===== src/rtl/add_sub_pkg.sv =====
// Shared defaults and stage-count derivation
// for the pipelined adder/subtractor.
package add_sub_pkg;

  localparam int DEF_WIDTH      = 16;
  localparam int DEF_STAGE_BITS = 4;

  function automatic int num_stages(
    input int width,
    input int stage_bits
  );
    return (stage_bits > 0) ? width / stage_bits : 1;
  endfunction

endpackage


===== src/rtl/adder_slice.sv =====
// One combinational carry slice; ctop is the
// carry into the slice's top bit.
module adder_slice #(
  parameter int W = 4
) (
  input  logic [W-1:0] a,
  input  logic [W-1:0] b,
  input  logic         cin,
  output logic [W-1:0] sum,
  output logic         cout,
  output logic         ctop
);

  logic [W:0] t;

  assign t    = {1'b0, a} + {1'b0, b} + {{W{1'b0}}, cin};
  assign sum  = t[W-1:0];
  assign cout = t[W];
  assign ctop = a[W-1] ^ b[W-1] ^ t[W-1];

endmodule


===== src/rtl/pipelined_add_sub.sv =====
// Carry-pipelined add/sub: one slice per stage,
// skewed operands in, deskewed result out.
module pipelined_add_sub
  import add_sub_pkg::*;
#(
  parameter int WIDTH      = DEF_WIDTH,
  parameter int STAGE_BITS = DEF_STAGE_BITS
) (
  input  logic             clk,
  input  logic             rst_n,
  input  logic             in_valid,
  output logic             in_ready,
  input  logic [WIDTH-1:0] A,
  input  logic [WIDTH-1:0] B,
  input  logic             op_sub,
  output logic             out_valid,
  input  logic             out_ready,
  output logic [WIDTH-1:0] Result,
  output logic             Carry,
  output logic             Overflow
);

  localparam int SB = STAGE_BITS;
  localparam int NS = num_stages(WIDTH, STAGE_BITS);

  if (SB < 1 || WIDTH < SB || (WIDTH % SB) != 0) begin : g_bad_cfg
    $error("WIDTH must be a positive multiple of STAGE_BITS");
  end

  logic en;

  assign en       = ~out_valid | out_ready;
  assign in_ready = en;

  for (genvar i = 0; i < NS; i++) begin : g_st
    localparam int RW = (i + 1) * SB;

    logic [SB-1:0] op_a, op_b, sum;
    logic          cin, cout, ctop;
    logic          v_d, v_q, c_q;
    logic [RW-1:0] r_d, r_q;

    if (i == 0) begin : g_src
      assign op_a = A[SB-1:0];
      assign op_b = B[SB-1:0] ^ {SB{op_sub}};
      assign cin  = op_sub;
      assign v_d  = in_valid;
      assign r_d  = sum;
    end else begin : g_src
      assign op_a = g_st[i-1].g_skew.a_q[SB-1:0];
      assign op_b = g_st[i-1].g_skew.b_q[SB-1:0];
      assign cin  = g_st[i-1].c_q;
      assign v_d  = g_st[i-1].v_q;
      assign r_d  = {sum, g_st[i-1].r_q};
    end

    adder_slice #(.W(SB)) u_slice (
      .a    (op_a),
      .b    (op_b),
      .cin  (cin),
      .sum  (sum),
      .cout (cout),
      .ctop (ctop)
    );

    always_ff @(posedge clk or negedge rst_n) begin
      if (!rst_n) begin
        v_q <= 1'b0;
        c_q <= 1'b0;
        r_q <= '0;
      end else if (en) begin
        v_q <= v_d;
        c_q <= cout;
        r_q <= r_d;
      end
    end

    // upper slices not yet consumed ride along, B already inverted
    if (i < NS - 1) begin : g_skew
      localparam int AW = WIDTH - RW;

      logic [AW-1:0] a_d, b_d, a_q, b_q;
      logic          unused_ctop;

      assign unused_ctop = ctop;

      if (i == 0) begin : g_in
        assign a_d = A[WIDTH-1:SB];
        assign b_d = B[WIDTH-1:SB] ^ {AW{op_sub}};
      end else begin : g_in
        assign a_d = g_st[i-1].g_skew.a_q[AW+SB-1:SB];
        assign b_d = g_st[i-1].g_skew.b_q[AW+SB-1:SB];
      end

      always_ff @(posedge clk or negedge rst_n) begin
        if (!rst_n) begin
          a_q <= '0;
          b_q <= '0;
        end else if (en) begin
          a_q <= a_d;
          b_q <= b_d;
        end
      end
    end else begin : g_last
      logic ov_q;

      always_ff @(posedge clk or negedge rst_n) begin
        if (!rst_n) begin
          ov_q <= 1'b0;
        end else if (en) begin
          ov_q <= ctop ^ cout;
        end
      end
    end
  end

  assign out_valid = g_st[NS-1].v_q;
  assign Result    = g_st[NS-1].r_q;
  assign Carry     = g_st[NS-1].c_q;
  assign Overflow  = g_st[NS-1].g_last.ov_q;

endmodule


===== config.mk =====
export PLATFORM = asap7
export DESIGN_NAME = pipelined_add_sub
export DESIGN_NICKNAME = d
export VERILOG_FILES = /design/src/rtl/add_sub_pkg.sv /design/src/rtl/adder_slice.sv /design/src/rtl/pipelined_add_sub.sv
export SDC_FILE = /design/constraint.sdc
export NUM_CORES = 1
export LEC_CHECK = 0
export BUFFER_PORTS_ARGS = -buffer_cell BUFx3_ASAP7_75t_R
export CAP_MARGIN = 20
export CORE_ASPECT_RATIO = 1.5
export CORE_MARGIN = 1
export CORE_UTILIZATION = 40
export CORNER = TC
export DETAILED_ROUTE_END_ITERATION = 8
export GPL_ROUTABILITY_DRIVEN = 0
export GPL_TIMING_DRIVEN = 0
export RECOVER_POWER = 50
export SKIP_CTS_REPAIR_TIMING = 1
export SLEW_MARGIN = 20
export SYNTH_ARGS = -nofsm -noshare
export SYNTH_HDL_FRONTEND = slang
export SYNTH_SLANG_ARGS = --single-unit

===== constraint.sdc =====
# times in ps, capacitances in fF
create_clock -name clk -period 300 [get_ports clk]
set_clock_uncertainty 15 [all_clocks]
set_input_delay 30 -clock clk [delete_from_list [all_inputs] [get_ports clk]]
set_output_delay 30 -clock clk [all_outputs]
set_load 2 [all_outputs]

After elaboration in Yosys (flattened, before gate mapping)
Cells that the tools add are included.
W data, S select, Z words.
{"block": "word_totals", "ff_bits": 97, "in_bits": 37, "out_inout_bits": 20, "wordCells": 34}
{"block": "op_classes", "add_sub_neg": 8, "bitwise_logic": 7}
{"operator": "$add A4 B4 Y5", "count": 4}
{"operator": "$add A5 B1 Y5", "count": 4}
{"operator": "$xor A12 B12 Y12", "count": 1}
{"operator": "$xor A4 B4 Y4", "count": 1}
{"operator": "$xor A1 B1 Y1", "count": 3}
{"operator": "$not A1 Y1", "count": 1}
{"operator": "$or A1 B1 Y1", "count": 1}

Longest topological paths before layout
Gate-level depths: netlist of the first run.
{"block": "logic_depth", "ltp_word": 4, "depth_mapped": 9}

Cells and area by module
From an unflattened synthesis of the first run, not the netlist that was laid out.
{"block": "hier_totals", "hier_cells": 503, "hier_area_um2": 76.997}
{"module": "pipelined_add_sub", "instances": 1, "cells_each": 411, "area_per_inst_um2": 66.033, "seq_area_each_um2": 36.771}
{"module": "adder_slice", "instances": 4, "cells_each": 23, "area_per_inst_um2": 2.741, "seq_area_each_um2": 0.000}

Least setup slack after synthesis of the first run
Ideal clock, no wire load.
{"block": "synth_timing", "kind": "in2reg", "start": "input port op_sub", "end": "register g_st[0].r_q[3]", "setup_time_ps": 8.5, "arrival_ps": 268.9, "required_ps": 276.5, "path_slack_ps": 7.5, "stages": 9, "n_path_buf": 2, "path_cell_list": "BUFx6f -> BUFx3 -> XOR2x2 -> FAx1 -> INVx1 -> FAx1 -> XOR2x2 -> XNOR2x2 -> AO21x1"}
{"block": "synth_via", "elab_chain_cells": 3}
{"element": "from (decl)", "line_no": "pipelined_add_sub.sv:15", "source": "input logic op_sub,"}
{"element": "$xor A4 B4 Y4", "line_no": "pipelined_add_sub.sv:45", "source": "assign op_b = B[SB-1:0] ^ {SB{op_sub}};"}
{"element": "$add A4 B4 Y5", "line_no": "adder_slice.sv:16", "source": "assign t = {1'b0, a} + {1'b0, b} + {{W{1'b0}}, cin};"}
{"element": "$add A5 B1 Y5 (*)", "line_no": "adder_slice.sv:16"}
{"element": "to (signal assigned)", "line_no": "pipelined_add_sub.sv:74", "source": "r_q <= r_d;"}
{"element": "to (decl)", "line_no": "pipelined_add_sub.sv:41", "source": "logic [RW-1:0] r_d, r_q;"}
Mark *: on every way between the ends. The rest lies on a longest branch, timed or not.
A chain may end at the register's enable or synchronous reset.

Worst setup path after layout of the first run
{"block": "layout_timing", "start": "register g_st[1].g_skew.a_q[0]", "end": "register g_st[2].r_q[11]"}
{"block": "layout_via", "elab_chain_cells": 2}
{"element": "from (decl)", "line_no": "pipelined_add_sub.sv:82", "source": "logic [AW-1:0] a_d, b_d, a_q, b_q;"}
{"element": "from (signal assigned)", "line_no": "pipelined_add_sub.sv:97", "source": "a_q <= '0;"}
{"element": "from (signal assigned)", "line_no": "pipelined_add_sub.sv:100", "source": "a_q <= a_d;"}
{"element": "$add A4 B4 Y5", "line_no": "adder_slice.sv:16"}
{"element": "$add A5 B1 Y5", "line_no": "adder_slice.sv:16"}
{"element": "to (signal assigned)", "line_no": "pipelined_add_sub.sv:74"}
{"element": "to (decl)", "line_no": "pipelined_add_sub.sv:41"}
No other way between the ends.

==> out/results.env, run 1 <==
FIN_WS_PS=8.62
PLACEDINSTANCEAREA_UM2=79.8
PIN_COUNT=57
SYNTH-ASYNC-RESET-RATIO=1.00
IR_DROP_mV=6.36
SYNTH_CELLS=402
STATIC-LEAKAGE-POWER_nW=55.2
FINALNETCOUNT=684
WORSTHOLDPATHCELLS=4
GRT.OVERFLOW.TOTAL=0
CLKPWRFRAC=0.125
YOSYSMOSTFREQUENTCELL='DFFASRHQNx1'
RESULT_OF_THE_RUN='complete, no violations'
FINAL-INSTANCE-COUNT-EXCL-FILL=758
FINAL_HOLD_VIOL_COUNT=0
SYNTH_SEQ_CELLS=97
SEQPWRFRAC=0.424
HOLDPATHEND='g_st[0].g_skew.b_q[9]'
CRITICAL-PATH-MAX-STAGE-DELAY_PS=59
POSTSYNTH.TOPFLOPCELL='DFFASRHQNx1'
YOSYS.AREA.TOP_TYPE_SHARE=0.545
CRIT_SLOWEST_CELL='DFFASRHQNx1'
DPL_WORST_SLACK_PS=-16.6
PATH_CELLS='INVx1, FAx1, MAJx2, MAJx2, INVx1, FAx1, AOI21x1'
GLOBAL_ROUTE.USAGE.TOTAL=0.0689
FMAX_GHz=3.43
POWERDENSITY_mW_PER_MM2=20100
CLK_ROOT_BUFFER_CELL='BUFx4'
WORSTHOLDSTART='B[13]'
TIMING.FINAL.MAX_SLEW_VIOLATIONS=0
CP-START-KIND='register'
CLOCK_BUFFERS_CREATED_BY_TRITONCTS=9
YOSYS.AREA.TOP_TYPE='DFFASRHQNx1'
CRITICAL_PATH_PEAK_FANOUT=2
P_INT_mW=1.13
ROW_COUNT=58
COMB_POWER_SHARE=0.451
POWER_SWITCHING_mW=0.616
POSTSYNTHAREAPERCELL_UM2=0.168
ROUTED_WIRELENGTH_UM=1260
CLK_PATH_BUF_DEPTH=2
YS_TOP_CELLS_BY_COUNT='DFFASRHQNx1 (97), AND2x2 (46), AOI21x1 (39)'
ROUTE.DETAILED.VIAS_PER_INST=5.60
DRV_CAP=0
SETUP.WORST_PATH.END_CLASS='register'
ROUTED-WL-M3_UM=694
POST_ROUTE_CELLS_DRIVE_ABOVE_1_SHARE=0.422
SETUP_TNS_PS=0
DPL.HPWL_UM=893
DIE-HEIGHT_UM=17.9
INTERNAL_REG_TO_REG_SETUP_SLACK_PS=9
ROUTED_WIRE_LENGTH_ON_M4_UM=72
ROUTE.VIAS.TOTAL=4248
R2R.WORST_PATH.CELLS=7
TIMING.CRITICAL_PATH.REQUIRED_PS=332
PERIOD_SHARE=0.971
PLACE.DETAILED.INSTANCES=669
SYNTH_TOP_AREA_CELLS='DFFASRHQNx1 (55%), AOI21x1 (6.7%), AND2x2 (6.0%), AO21x1 (4.7%), XOR2x2 (4.0%)'
R2R_END='g_st[2].r_q[11]'
AREA_ADDED_BETWEEN_SYNTHESIS_AND_FINISH_PCT=28.8
MIN_PATH_TYPE='input port to register'
PERIOD_MINUS_SLACK_PS=291
SWSHARE=0.353
MAXIMUM_NUMBER_OF_PINS_ON_ONE_NET_BEFORE_GLOBAL_ROUTE_REPAIR=98
DETAIL_ROUTE.ITER0.VIOLATIONS=71
FIRST_GLOBAL_VIAS=3863
START_UTIL=0.409
AVGROUTEDWIREPERCELL_UM=1.66
CORE_AREA_UM2=165
YOSYSWARNINGCOUNT=1
CTS.CLK_SLEW.WORST_PATHS_PS=29
WORSTPATHARRIVAL_PS=323
DRTANTENNAVIOLNETS=0
SLEW_HEADROOM=0.446
SETUP_VIOL_COUNT_FINAL=0
SYN-CELL-AREA_UM2=67.4
WIRE_LENGTH_OF_THE_FIRST_GLOBAL_ROUTING_PASS_UM=1980
CLOCK_TREE_FROM_TRITONCTS='built'
TOTAL_POWER_mW=1.74
ANTENNA-DIODE-COUNT=0
DETAILEDROUTE.FIRSTPASSITERATIONCOUNT=2
DETAIL_ROUTE.WIRELENGTH.M2_UM=460
WORST_R2R_STARTPOINT='g_st[1].g_skew.a_q[0]'
WORSTSETUPPATHTYPE='register to register'
DIE-AREA_UM2=226
PORTBUFFERS=55
CTS_NUM_SINKS=97
WORSTSETUPSTARTPOINT='g_st[1].g_skew.a_q[0]'
POST-ROUTE-DRC-COUNT=0
NUMBER_OF_LIBRARY_CELL_TYPES_MAPPED_BY_SYNTHESIS=24
DIE_WIDTH_UM=12.6
FINAL.FILL_COUNT=881
WORST_SLEW_PIN_SLEW_PS=177
STDCELL_AREA_UM2=86.8
CTS_HTREE_LEVELS=3
WORSTSKEWPAIRLATENCY_PS=66
SYNTH-SEQ-AREA-SHARE=0.545
-- worst max path at each step --
stage,to,slack (ps),cells after the start
floorplan,g_st[0].r_q[3],8,9
global placement,g_st[0].r_q[3],-15,9
detailed placement,g_st[0].r_q[3],-17,9
CTS,in_ready,-9,5
global route,g_st[2].r_q[11],-1,7
finish,g_st[2].r_q[11],9,7
-- power groups by stage --
stage / clock (mW) / combinational (mW) / sequential (mW)
global placement: 0 / 0.751 / 0.752
floorplan: 0 / 0.615 / 0.739
detailed placement: 0 / 0.757 / 0.754
CTS: 0.223 / 0.760 / 0.741
finish: 0.218 / 0.786 / 0.739
global route: 0.231 / 0.829 / 0.750
-- kinds of logic (layout without fill, tap and decap cells) --
family | after synthesis | count (layout) | share of synthesized area
buffers and inverters | 59 | 203 | 0.0612
DFF | 97 | 97 | 0.545
AOI/OAI and AO/OA | 100 | 100 | 0.153
adders and majority gates | 18 | 18 | 0.0458
other | 1 | 97 | 0.000649
xor gates and xnor gates | 26 | 26 | 0.0623
and+or+nand+nor | 101 | 101 | 0.132
-- stage by stage --
stage               utilization  hold WS, ps
floorplan                     -        -6.16
global placement          0.484         38.4
detailed placement        0.484         38.6
CTS                       0.495        -38.7
global route              0.526      -0.0471
finish                    0.526         1.79
-- routing by layer --
metal  vias up  global-route usage  part of all wire
M6           0                   0                 0
M1        1609                   -                 -
M3         177               0.154              0.55
M7           -                   0                 0
M2        2427               0.143              0.36
M4          35              0.0177             0.057
M5           0              0.0209             0.028
-- layout make-up --
class	instances	area, µm²	area share
plain buffers	21	2.32	0.0267
clock buffers	11	1.27	0.0146
clock inverters	5	0.467	0.00537
inverters	37	1.66	0.0191
multi-input cells	245	26.5	0.305
flip-flops and latches	97	36.8	0.424
well taps	116	3.38	0.0390
tie cells	97	4.24	0.0489
repair buffers	129	10.2	0.118
-- sequential cells by signal, summed over array words and instances, names as in the netlist --
| signal | flops |
|---|---|
| g_st.r_q | 24 |
| Overflow | 1 |
| g_st.g_skew.b_q | 24 |
| out_valid | 1 |
| Carry | 1 |
| g_st.v_q | 3 |
| g_st.g_skew.a_q | 24 |
| g_st.c_q | 3 |
| Result | 16 |
-- cells in the final DEF (no fill, tap or decap), types with 5 or more instances in the layout --
cell and count:
OA21x2 24, BUFx2 81, TIEHIx1 97, DFFASRHQNx1 97
AOI21x1 39, INVx1 36, XOR2x2 17, AO21x1 36
NAND2x1 24, AND2x2 46, FAx1 10, BUFx6f 5
XNOR2x2 7, NOR2x1 29, BUFx4 10, BUFx3 58
MAJx2 8
-- critical path, delay by kind of cell (launching register included) --
kind            cells  cell delay, ps
compound gates      1              16
fa+ha+maj           4             145
buf+inv             2              36
flops               1              59
Power figures use the tool's default switching activity.
==> run 2: changes to the inputs <==
--- a/config.mk
+++ b/config.mk
@@ -8,9 +8,10 @@
 export BUFFER_PORTS_ARGS = -buffer_cell BUFx3_ASAP7_75t_R
 export CAP_MARGIN = 20
 export CORE_ASPECT_RATIO = 1.5
-export CORE_MARGIN = 1
+export CORE_MARGIN = 1.2
 export CORE_UTILIZATION = 40
 export CORNER = TC
+export CTS_CLUSTER_SIZE = 20
 export DETAILED_ROUTE_END_ITERATION = 8
 export GPL_ROUTABILITY_DRIVEN = 0
 export GPL_TIMING_DRIVEN = 0
==> out/results.env, run 2 (synthesized netlist as in run 1, its figures left out) <==
COMB_POWER_SHARE=0.459  # +0.008
CTS_HTREE_LEVELS=3  # unchanged
WORSTSETUPPATHTYPE='register to register'
PERIOD_MINUS_SLACK_PS=291  # +0.00991 ps
DPL.HPWL_UM=908  # +1.7%
CRITICAL-PATH-MAX-STAGE-DELAY_PS=64  # +5 ps
GRT.OVERFLOW.TOTAL=0  # unchanged
CTS.CLK_SLEW.WORST_PATHS_PS=28  # about the same
FINALNETCOUNT=688  # +0.58%
REG.LARGEST.LIST='g_st.g_skew.a_q (24), g_st.g_skew.b_q (24), g_st.r_q (24)'
ANTENNA-DIODE-COUNT=0  # unchanged
WORST_R2R_STARTPOINT='g_st[1].g_skew.a_q[0]'
HOLDPATHEND='g_st[0].c_q'
SLEW_HEADROOM=0.382  # -0.0640
FINAL_HOLD_VIOL_COUNT=0  # unchanged
MIN_PATH_TYPE='input port to register'
ROW_COUNT=58  # unchanged
CORE_AREA_UM2=165  # unchanged
ROUTED_WIRELENGTH_UM=1290  # +2.1%
PATH_CELLS='INVx2, FAx1, MAJx2, MAJx2, INVx2, FAx1, AOI21x1'
DETAIL_ROUTE.WIRELENGTH.M2_UM=484  # +5.2%
DIE-HEIGHT_UM=18.3  # +2.2%
FMAX_GHz=3.43  # about the same
STDCELL_AREA_UM2=86.9  # about the same
PORTBUFFERS=55  # unchanged
POST_ROUTE_CELLS_DRIVE_ABOVE_1_SHARE=0.434  # +0.0120
ROUTE.VIAS.TOTAL=4273  # +0.59%
CLOCK_BUFFERS_CREATED_BY_TRITONCTS=9  # unchanged
LAYOUT_COMMON_CELLS='DFFASRHQNx1 (97), TIEHIx1 (97), BUFx2 (85)'
POWERDENSITY_mW_PER_MM2=19900  # -1.1%
SETUP_VIOL_COUNT_FINAL=0  # unchanged
WORSTSKEWPAIRLATENCY_PS=67  # about the same
START_UTIL=0.409  # unchanged
MAXIMUM_NUMBER_OF_PINS_ON_ONE_NET_BEFORE_GLOBAL_ROUTE_REPAIR=98  # unchanged
ROUTED_WIRE_LENGTH_ON_M4_UM=71  # -1.4%
INTERNAL_REG_TO_REG_SETUP_SLACK_PS=9  # about the same
CTS_NUM_SINKS=97  # unchanged
CLK_ROOT_BUFFER_CELL='BUFx4'
WORST_SLEW_PIN_SLEW_PS=198  # +20.5 ps
SEQPWRFRAC=0.429  # +0.005
AVGROUTEDWIREPERCELL_UM=1.69  # +1.7%
FIRST_GLOBAL_VIAS=3844  # -0.49%
P_INT_mW=1.11  # -1.6%
CRITICAL_PATH_PEAK_FANOUT=2  # unchanged
ROUTED-WL-M3_UM=688  # -0.86%
STATIC-LEAKAGE-POWER_nW=55.1  # -0.15%
PERIOD_SHARE=0.971  # about the same
ROUTE.DETAILED.VIAS_PER_INST=5.61  # +0.19%
DIE-AREA_UM2=238  # +5.5%
PIN_COUNT=57  # unchanged
CRIT_SLOWEST_CELL='DFFASRHQNx1'
R2R_END='g_st[2].r_q[11]'
DETAIL_ROUTE.ITER0.VIOLATIONS=90  # +27%
PLACEDINSTANCEAREA_UM2=79.8  # unchanged
WORSTHOLDSTART='B[3]'
CP-START-KIND='register'
SETUP.WORST_PATH.END_CLASS='register'
TIMING.CRITICAL_PATH.REQUIRED_PS=331  # about the same
RESULT_OF_THE_RUN='complete, no violations'
SWSHARE=0.357  # +0.00354
CLOCK_TREE_FROM_TRITONCTS='built'
DETAILEDROUTE.FIRSTPASSITERATIONCOUNT=2  # unchanged
GLOBAL_ROUTE.USAGE.TOTAL=0.0662  # -0.00277
SETUP_REPAIR_AFTER_GLOBAL_ROUTING_MISSED_ITS_MARGIN='yes'
IR_DROP_mV=6.59  # +3.5%
CLKPWRFRAC=0.112  # -0.013
WIRE_LENGTH_OF_THE_FIRST_GLOBAL_ROUTING_PASS_UM=2000  # +0.66%
POWER_SWITCHING_mW=0.616  # about the same
SETUP_TNS_PS=0  # unchanged
WORSTHOLDPATHCELLS=4  # unchanged
POST-ROUTE-DRC-COUNT=0  # unchanged
TIMING.FINAL.MAX_SLEW_VIOLATIONS=0  # unchanged
CLK_PATH_BUF_DEPTH=2  # unchanged
FINAL.FILL_COUNT=876  # -0.57%
WORSTPATHARRIVAL_PS=323  # about the same
DRV_CAP=0  # unchanged
DRTANTENNAVIOLNETS=0  # unchanged
AREA_ADDED_BETWEEN_SYNTHESIS_AND_FINISH_PCT=28.8  # about the same
DIE_WIDTH_UM=13  # +3.2%
R2R.WORST_PATH.CELLS=7  # unchanged
run 2: worst max-delay path by stage:
| stage | start | end | slack [ps] |
|---|---|---|---|
| final | g_st[1].g_skew.a_q[0] | g_st[2].r_q[11] | 9 |
| after CTS | out_valid | in_ready | -8 |
| after detailed placement | op_sub | g_st[0].r_q[3] | -21 |
| after global placement | op_sub | g_st[0].r_q[3] | -22 |
| after floorplan | op_sub | g_st[0].r_q[3] | 8 |
| after global routing | g_st[1].g_skew.b_q[0] | g_st[2].r_q[11] | -2 |
run 2: through the flow:
| stage | utilization | power [mW] | cells | hold WS [ps] | setup slack (ps) |
|---|---|---|---|---|---|
| detailed placement | 0.484 | 1.51 | 669 | 38.6 | -21.3 |
| finish | 0.527 | 1.72 | 761 | 1.79 | 8.61 |
| global placement | 0.484 | 1.50 | 669 | 38.4 | -21.6 |
| global route | 0.527 | 1.80 | 761 | 0.00323 | -2.38 |
| CTS | 0.492 | 1.70 | 684 | -37.9 | -8.09 |
| floorplan | - | 1.35 | 498 | -6.16 | 7.52 |
run 2: critical path: cells and delay by family (launching register included):
| kind | cells | cell delay, ps |
|---|---|---|
| AO/OA/AOI/OAI | 1 | 18 |
| flip-flops | 1 | 64 |
| adder cells (fa/ha/maj) | 4 | 148 |
| buffers and inverters | 2 | 26 |
run 2: power by group through the flow:
stage                     clock (mW)  sequential (mW)  combinational, mW
after floorplan                    0            0.739              0.615
after global placement             0            0.751              0.752
after detailed placement           0            0.754              0.758
after CTS                      0.197            0.741              0.761
after global routing           0.209            0.752              0.836
final                          0.194            0.740              0.791
run 2: cell type report:
cell class / instances / area (µm²) / share of cell area
Timing Repair Buffer: 133 / 10.5 / 0.121
Clock inverter: 5 / 0.394 / 0.00453
Inverter: 37 / 1.75 / 0.0201
Clock buffer: 10 / 0.991 / 0.0114
Multi-Input combinational cell: 245 / 26.5 / 0.305
Sequential cell: 97 / 36.8 / 0.423
Buffer: 21 / 2.32 / 0.0267
Tie cell: 97 / 4.24 / 0.0489
Tap cell: 116 / 3.38 / 0.0389
run 2: routing by layer:
metal,track usage,part of all wire,vias up
M3,0.143,0.53,146
M5,0.0208,0.034,0
M6,0,0,0
M1,-,-,1616
M4,0.0183,0.055,39
M2,0.140,0.38,2472
M7,0,0,-
==> run 3: changes to the inputs <==
--- a/config.mk
+++ b/config.mk
@@ -11,10 +11,12 @@
 export CORE_MARGIN = 1.2
 export CORE_UTILIZATION = 40
 export CORNER = TC
+export CTS_BUF_LIST = BUFx4_ASAP7_75t_R BUFx8_ASAP7_75t_R
 export CTS_CLUSTER_SIZE = 20
 export DETAILED_ROUTE_END_ITERATION = 8
 export GPL_ROUTABILITY_DRIVEN = 0
 export GPL_TIMING_DRIVEN = 0
+export PLACE_DENSITY = 0.67
 export RECOVER_POWER = 50
 export SKIP_CTS_REPAIR_TIMING = 1
 export SLEW_MARGIN = 20
==> out/results.env, run 3 (synthesized netlist as in run 1, its figures left out) <==
CRITICAL_PATH_PEAK_FANOUT=2  # unchanged
PORTBUFFERS=55  # unchanged
DRV_CAP=0  # unchanged
CLKPWRFRAC=0.124  # +0.012
BUSIEST_LAYER_IN_GLOBAL_ROUTING='M3'
LAYOUT_COMMON_CELLS='DFFASRHQNx1 (97), TIEHIx1 (97), BUFx2 (86)'
DETAIL_ROUTE.WIRELENGTH.M2_UM=416  # -14%
MULTI_INPUT_COMBINATIONAL_CELL_AREA_UM2=26.4  # -0.22%
DIE-AREA_UM2=238  # unchanged
CLOCK_TREE_FROM_TRITONCTS='built'
ROUTE.DETAILED.VIAS_PER_INST=5.59  # -0.49%
DETAIL_ROUTE.ITER0.VIOLATIONS=91  # +1.1%
FMAX_GHz=3.42  # -0.49%
SEQPWRFRAC=0.423  # -0.006
POWERDENSITY_mW_PER_MM2=19900  # +0.14%
ROUTED_WIRE_LENGTH_ON_M4_UM=101  # +42%
WORSTSETUPPATHTYPE='register to register'
TIMING.CRITICAL_PATH.REQUIRED_PS=334  # +3 ps
DIE-HEIGHT_UM=18.3  # unchanged
SLEW_HEADROOM=0.343  # -0.0386
SWSHARE=0.360  # +0.00283
FIN_WS_PS=7.18  # -1.43 ps
MIN_PATH_TYPE='input port to register'
REGAREA_UM2=36.8  # unchanged
FIRST_GLOBAL_VIAS=3802  # -1.1%
POST_ROUTE_CELLS_DRIVE_ABOVE_1_SHARE=0.436  # +0.00147
GLOBAL_ROUTE.USAGE.TOTAL=0.0637  # -0.00241
SETUP_TNS_PS=0  # unchanged
START_UTIL=0.409  # unchanged
ROW_COUNT=58  # unchanged
CRITICAL-PATH-TOP-DELAY-FAMILY='adder cells'
PIN_COUNT=57  # unchanged
DPL.HPWL_UM=890  # -2.0%
CP.BUFFERS_INVERTERS=2  # unchanged
CRITICAL-PATH-MAX-STAGE-DELAY_PS=65  # about the same
MAXIMUM_NUMBER_OF_PINS_ON_ONE_NET_BEFORE_GLOBAL_ROUTE_REPAIR=98  # unchanged
COMB_POWER_SHARE=0.453  # -0.006
ROUTED_WIRELENGTH_UM=1220  # -5.0%
POWER_SWITCHING_mW=0.628  # +2.0%
PATH_CELLS='INVx2, FAx1, MAJx2, MAJx2, INVx2, FAx1, AOI21x1'
POST-ROUTE-DRC-COUNT=0  # unchanged
REG.LARGEST.LIST='g_st.g_skew.a_q (24), g_st.g_skew.b_q (24), g_st.r_q (24)'
FINAL.FILL_COUNT=870  # -0.68%
CTS.CLK_SLEW.WORST_PATHS_PS=32  # +4 ps
TIMING.FINAL.MAX_SLEW_VIOLATIONS=0  # unchanged
FIN_HOLD_WS_PS=1.50  # -0.288 ps
DIE_WIDTH_UM=13  # unchanged
FINAL_HOLD_VIOL_COUNT=0  # unchanged
IR_DROP_mV=6.67  # +1.2%
CTS_NUM_SINKS=97  # unchanged
SETUP_VIOL_COUNT_FINAL=0  # unchanged
GRT.M4_USAGE=0.0188  # +0.000509
DETAILEDROUTE.FIRSTPASSITERATIONCOUNT=2  # unchanged
SETUP_REPAIR_AFTER_GLOBAL_ROUTING_MISSED_ITS_MARGIN='yes'
PERIOD_MINUS_SLACK_PS=293  # +1.43 ps
DPL_WORST_SLACK_PS=-29.3  # -7.98 ps
CLK_PATH_BUF_DEPTH=2  # unchanged
PERIOD_SHARE=0.976  # +0.00477
WIRE_LENGTH_OF_THE_FIRST_GLOBAL_ROUTING_PASS_UM=1930  # -3.5%
RESULT_OF_THE_RUN='complete, no violations'
CORE_AREA_UM2=165  # unchanged
CP-START-KIND='register'
ROUTED-WL-M3_UM=660  # -4.1%
CTS_HTREE_LEVELS=3  # unchanged
WORST_SLEW_PIN_SLEW_PS=210  # +12.3 ps
WORSTPATHARRIVAL_PS=327  # +4 ps
ROUTE.VIAS.TOTAL=4291  # +0.42%
GLOBALROUTEM3UTIL=0.135  # -0.00776
STATIC-LEAKAGE-POWER_nW=56.1  # +1.7%
CLOCK_BUFFERS_CREATED_BY_TRITONCTS=9  # unchanged
GRT_USE_M2=0.132  # -0.00792
WORSTSKEWPAIRLATENCY_PS=68  # about the same
GRT.OVERFLOW.TOTAL=0  # unchanged
SETUP.WORST_PATH.END_CLASS='register'
FINALNETCOUNT=694  # +0.87%
P_INT_mW=1.12  # +0.73%
CLK_ROOT_BUFFER_CELL='BUFx4'
AREA_ADDED_BETWEEN_SYNTHESIS_AND_FINISH_PCT=30.2
CRIT_SLOWEST_CELL='DFFASRHQNx1'
DRTANTENNAVIOLNETS=0  # unchanged
ANTENNA-DIODE-COUNT=0  # unchanged
AVGROUTEDWIREPERCELL_UM=1.59  # -5.8%
-- run 3: power groups by stage --
stage	sequential, mW	combinational (mW)	clock, mW
final	0.738	0.791	0.216
after global routing	0.751	0.834	0.229
after CTS	0.740	0.759	0.218
after detailed placement	0.753	0.756	0
after global placement	0.751	0.747	0
after floorplan	0.739	0.615	0
-- run 3: final timing paths --
| check | end | start | slack, ps | cells after the start |
|---|---|---|---|---|
| worst min register to register | g_st[2].r_q[7] | g_st[1].r_q[7] | 36 | 1 |
| worst max-delay path | g_st[2].r_q[11] | g_st[1].g_skew.a_q[0] | 7 | 7 |
| worst max register to register | g_st[2].r_q[11] | g_st[1].g_skew.a_q[0] | 7 | 7 |
| max in group asynchronous | g_st[0].g_skew.b_q[1] | rst_n | 170 | 5 |
| min in group asynchronous | g_st[0].r_q[0] | rst_n | 19 | 5 |
| worst min-delay path | g_st[0].g_skew.b_q[3] | B[7] | 2 | 4 |
-- run 3: final cells by class --
cell class | instances | area share
plain buffers | 21 | 0.0264
multi-input cells | 245 | 0.301
repair buffers | 139 | 0.126
well taps | 116 | 0.0385
clock buffers | 9 | 0.0105
clock inverters | 7 | 0.0110
inverters | 37 | 0.0196
flip-flops and latches | 97 | 0.419
tie cells | 97 | 0.0483
-- run 3: per-stage QoR --
stage / util / power, mW / instances / cell area, µm²
after floorplan: - / 1.35 / 498 / 71.6
after global placement: 0.484 / 1.50 / 669 / 79.8
after detailed placement: 0.484 / 1.51 / 669 / 79.8
after CTS: 0.495 / 1.72 / 685 / 81.7
after global routing: 0.532 / 1.81 / 768 / 87.8
final: 0.532 / 1.75 / 768 / 87.8
-- run 3: layer usage --
metal	vias up	part of all wire
M1	1628	-
M7	-	0
M4	41	0.083
M5	0	0.037
M6	0	0
M3	204	0.54
M2	2418	0.34
-- run 3: worst register-to-register path: stages, from the launching register on --
cell	delay (ps)
DFFASRHQNx1	65
INVx2	17
FAx1	28
MAJx2	38
MAJx2	29
INVx2	10
FAx1	54
AOI21x1	19
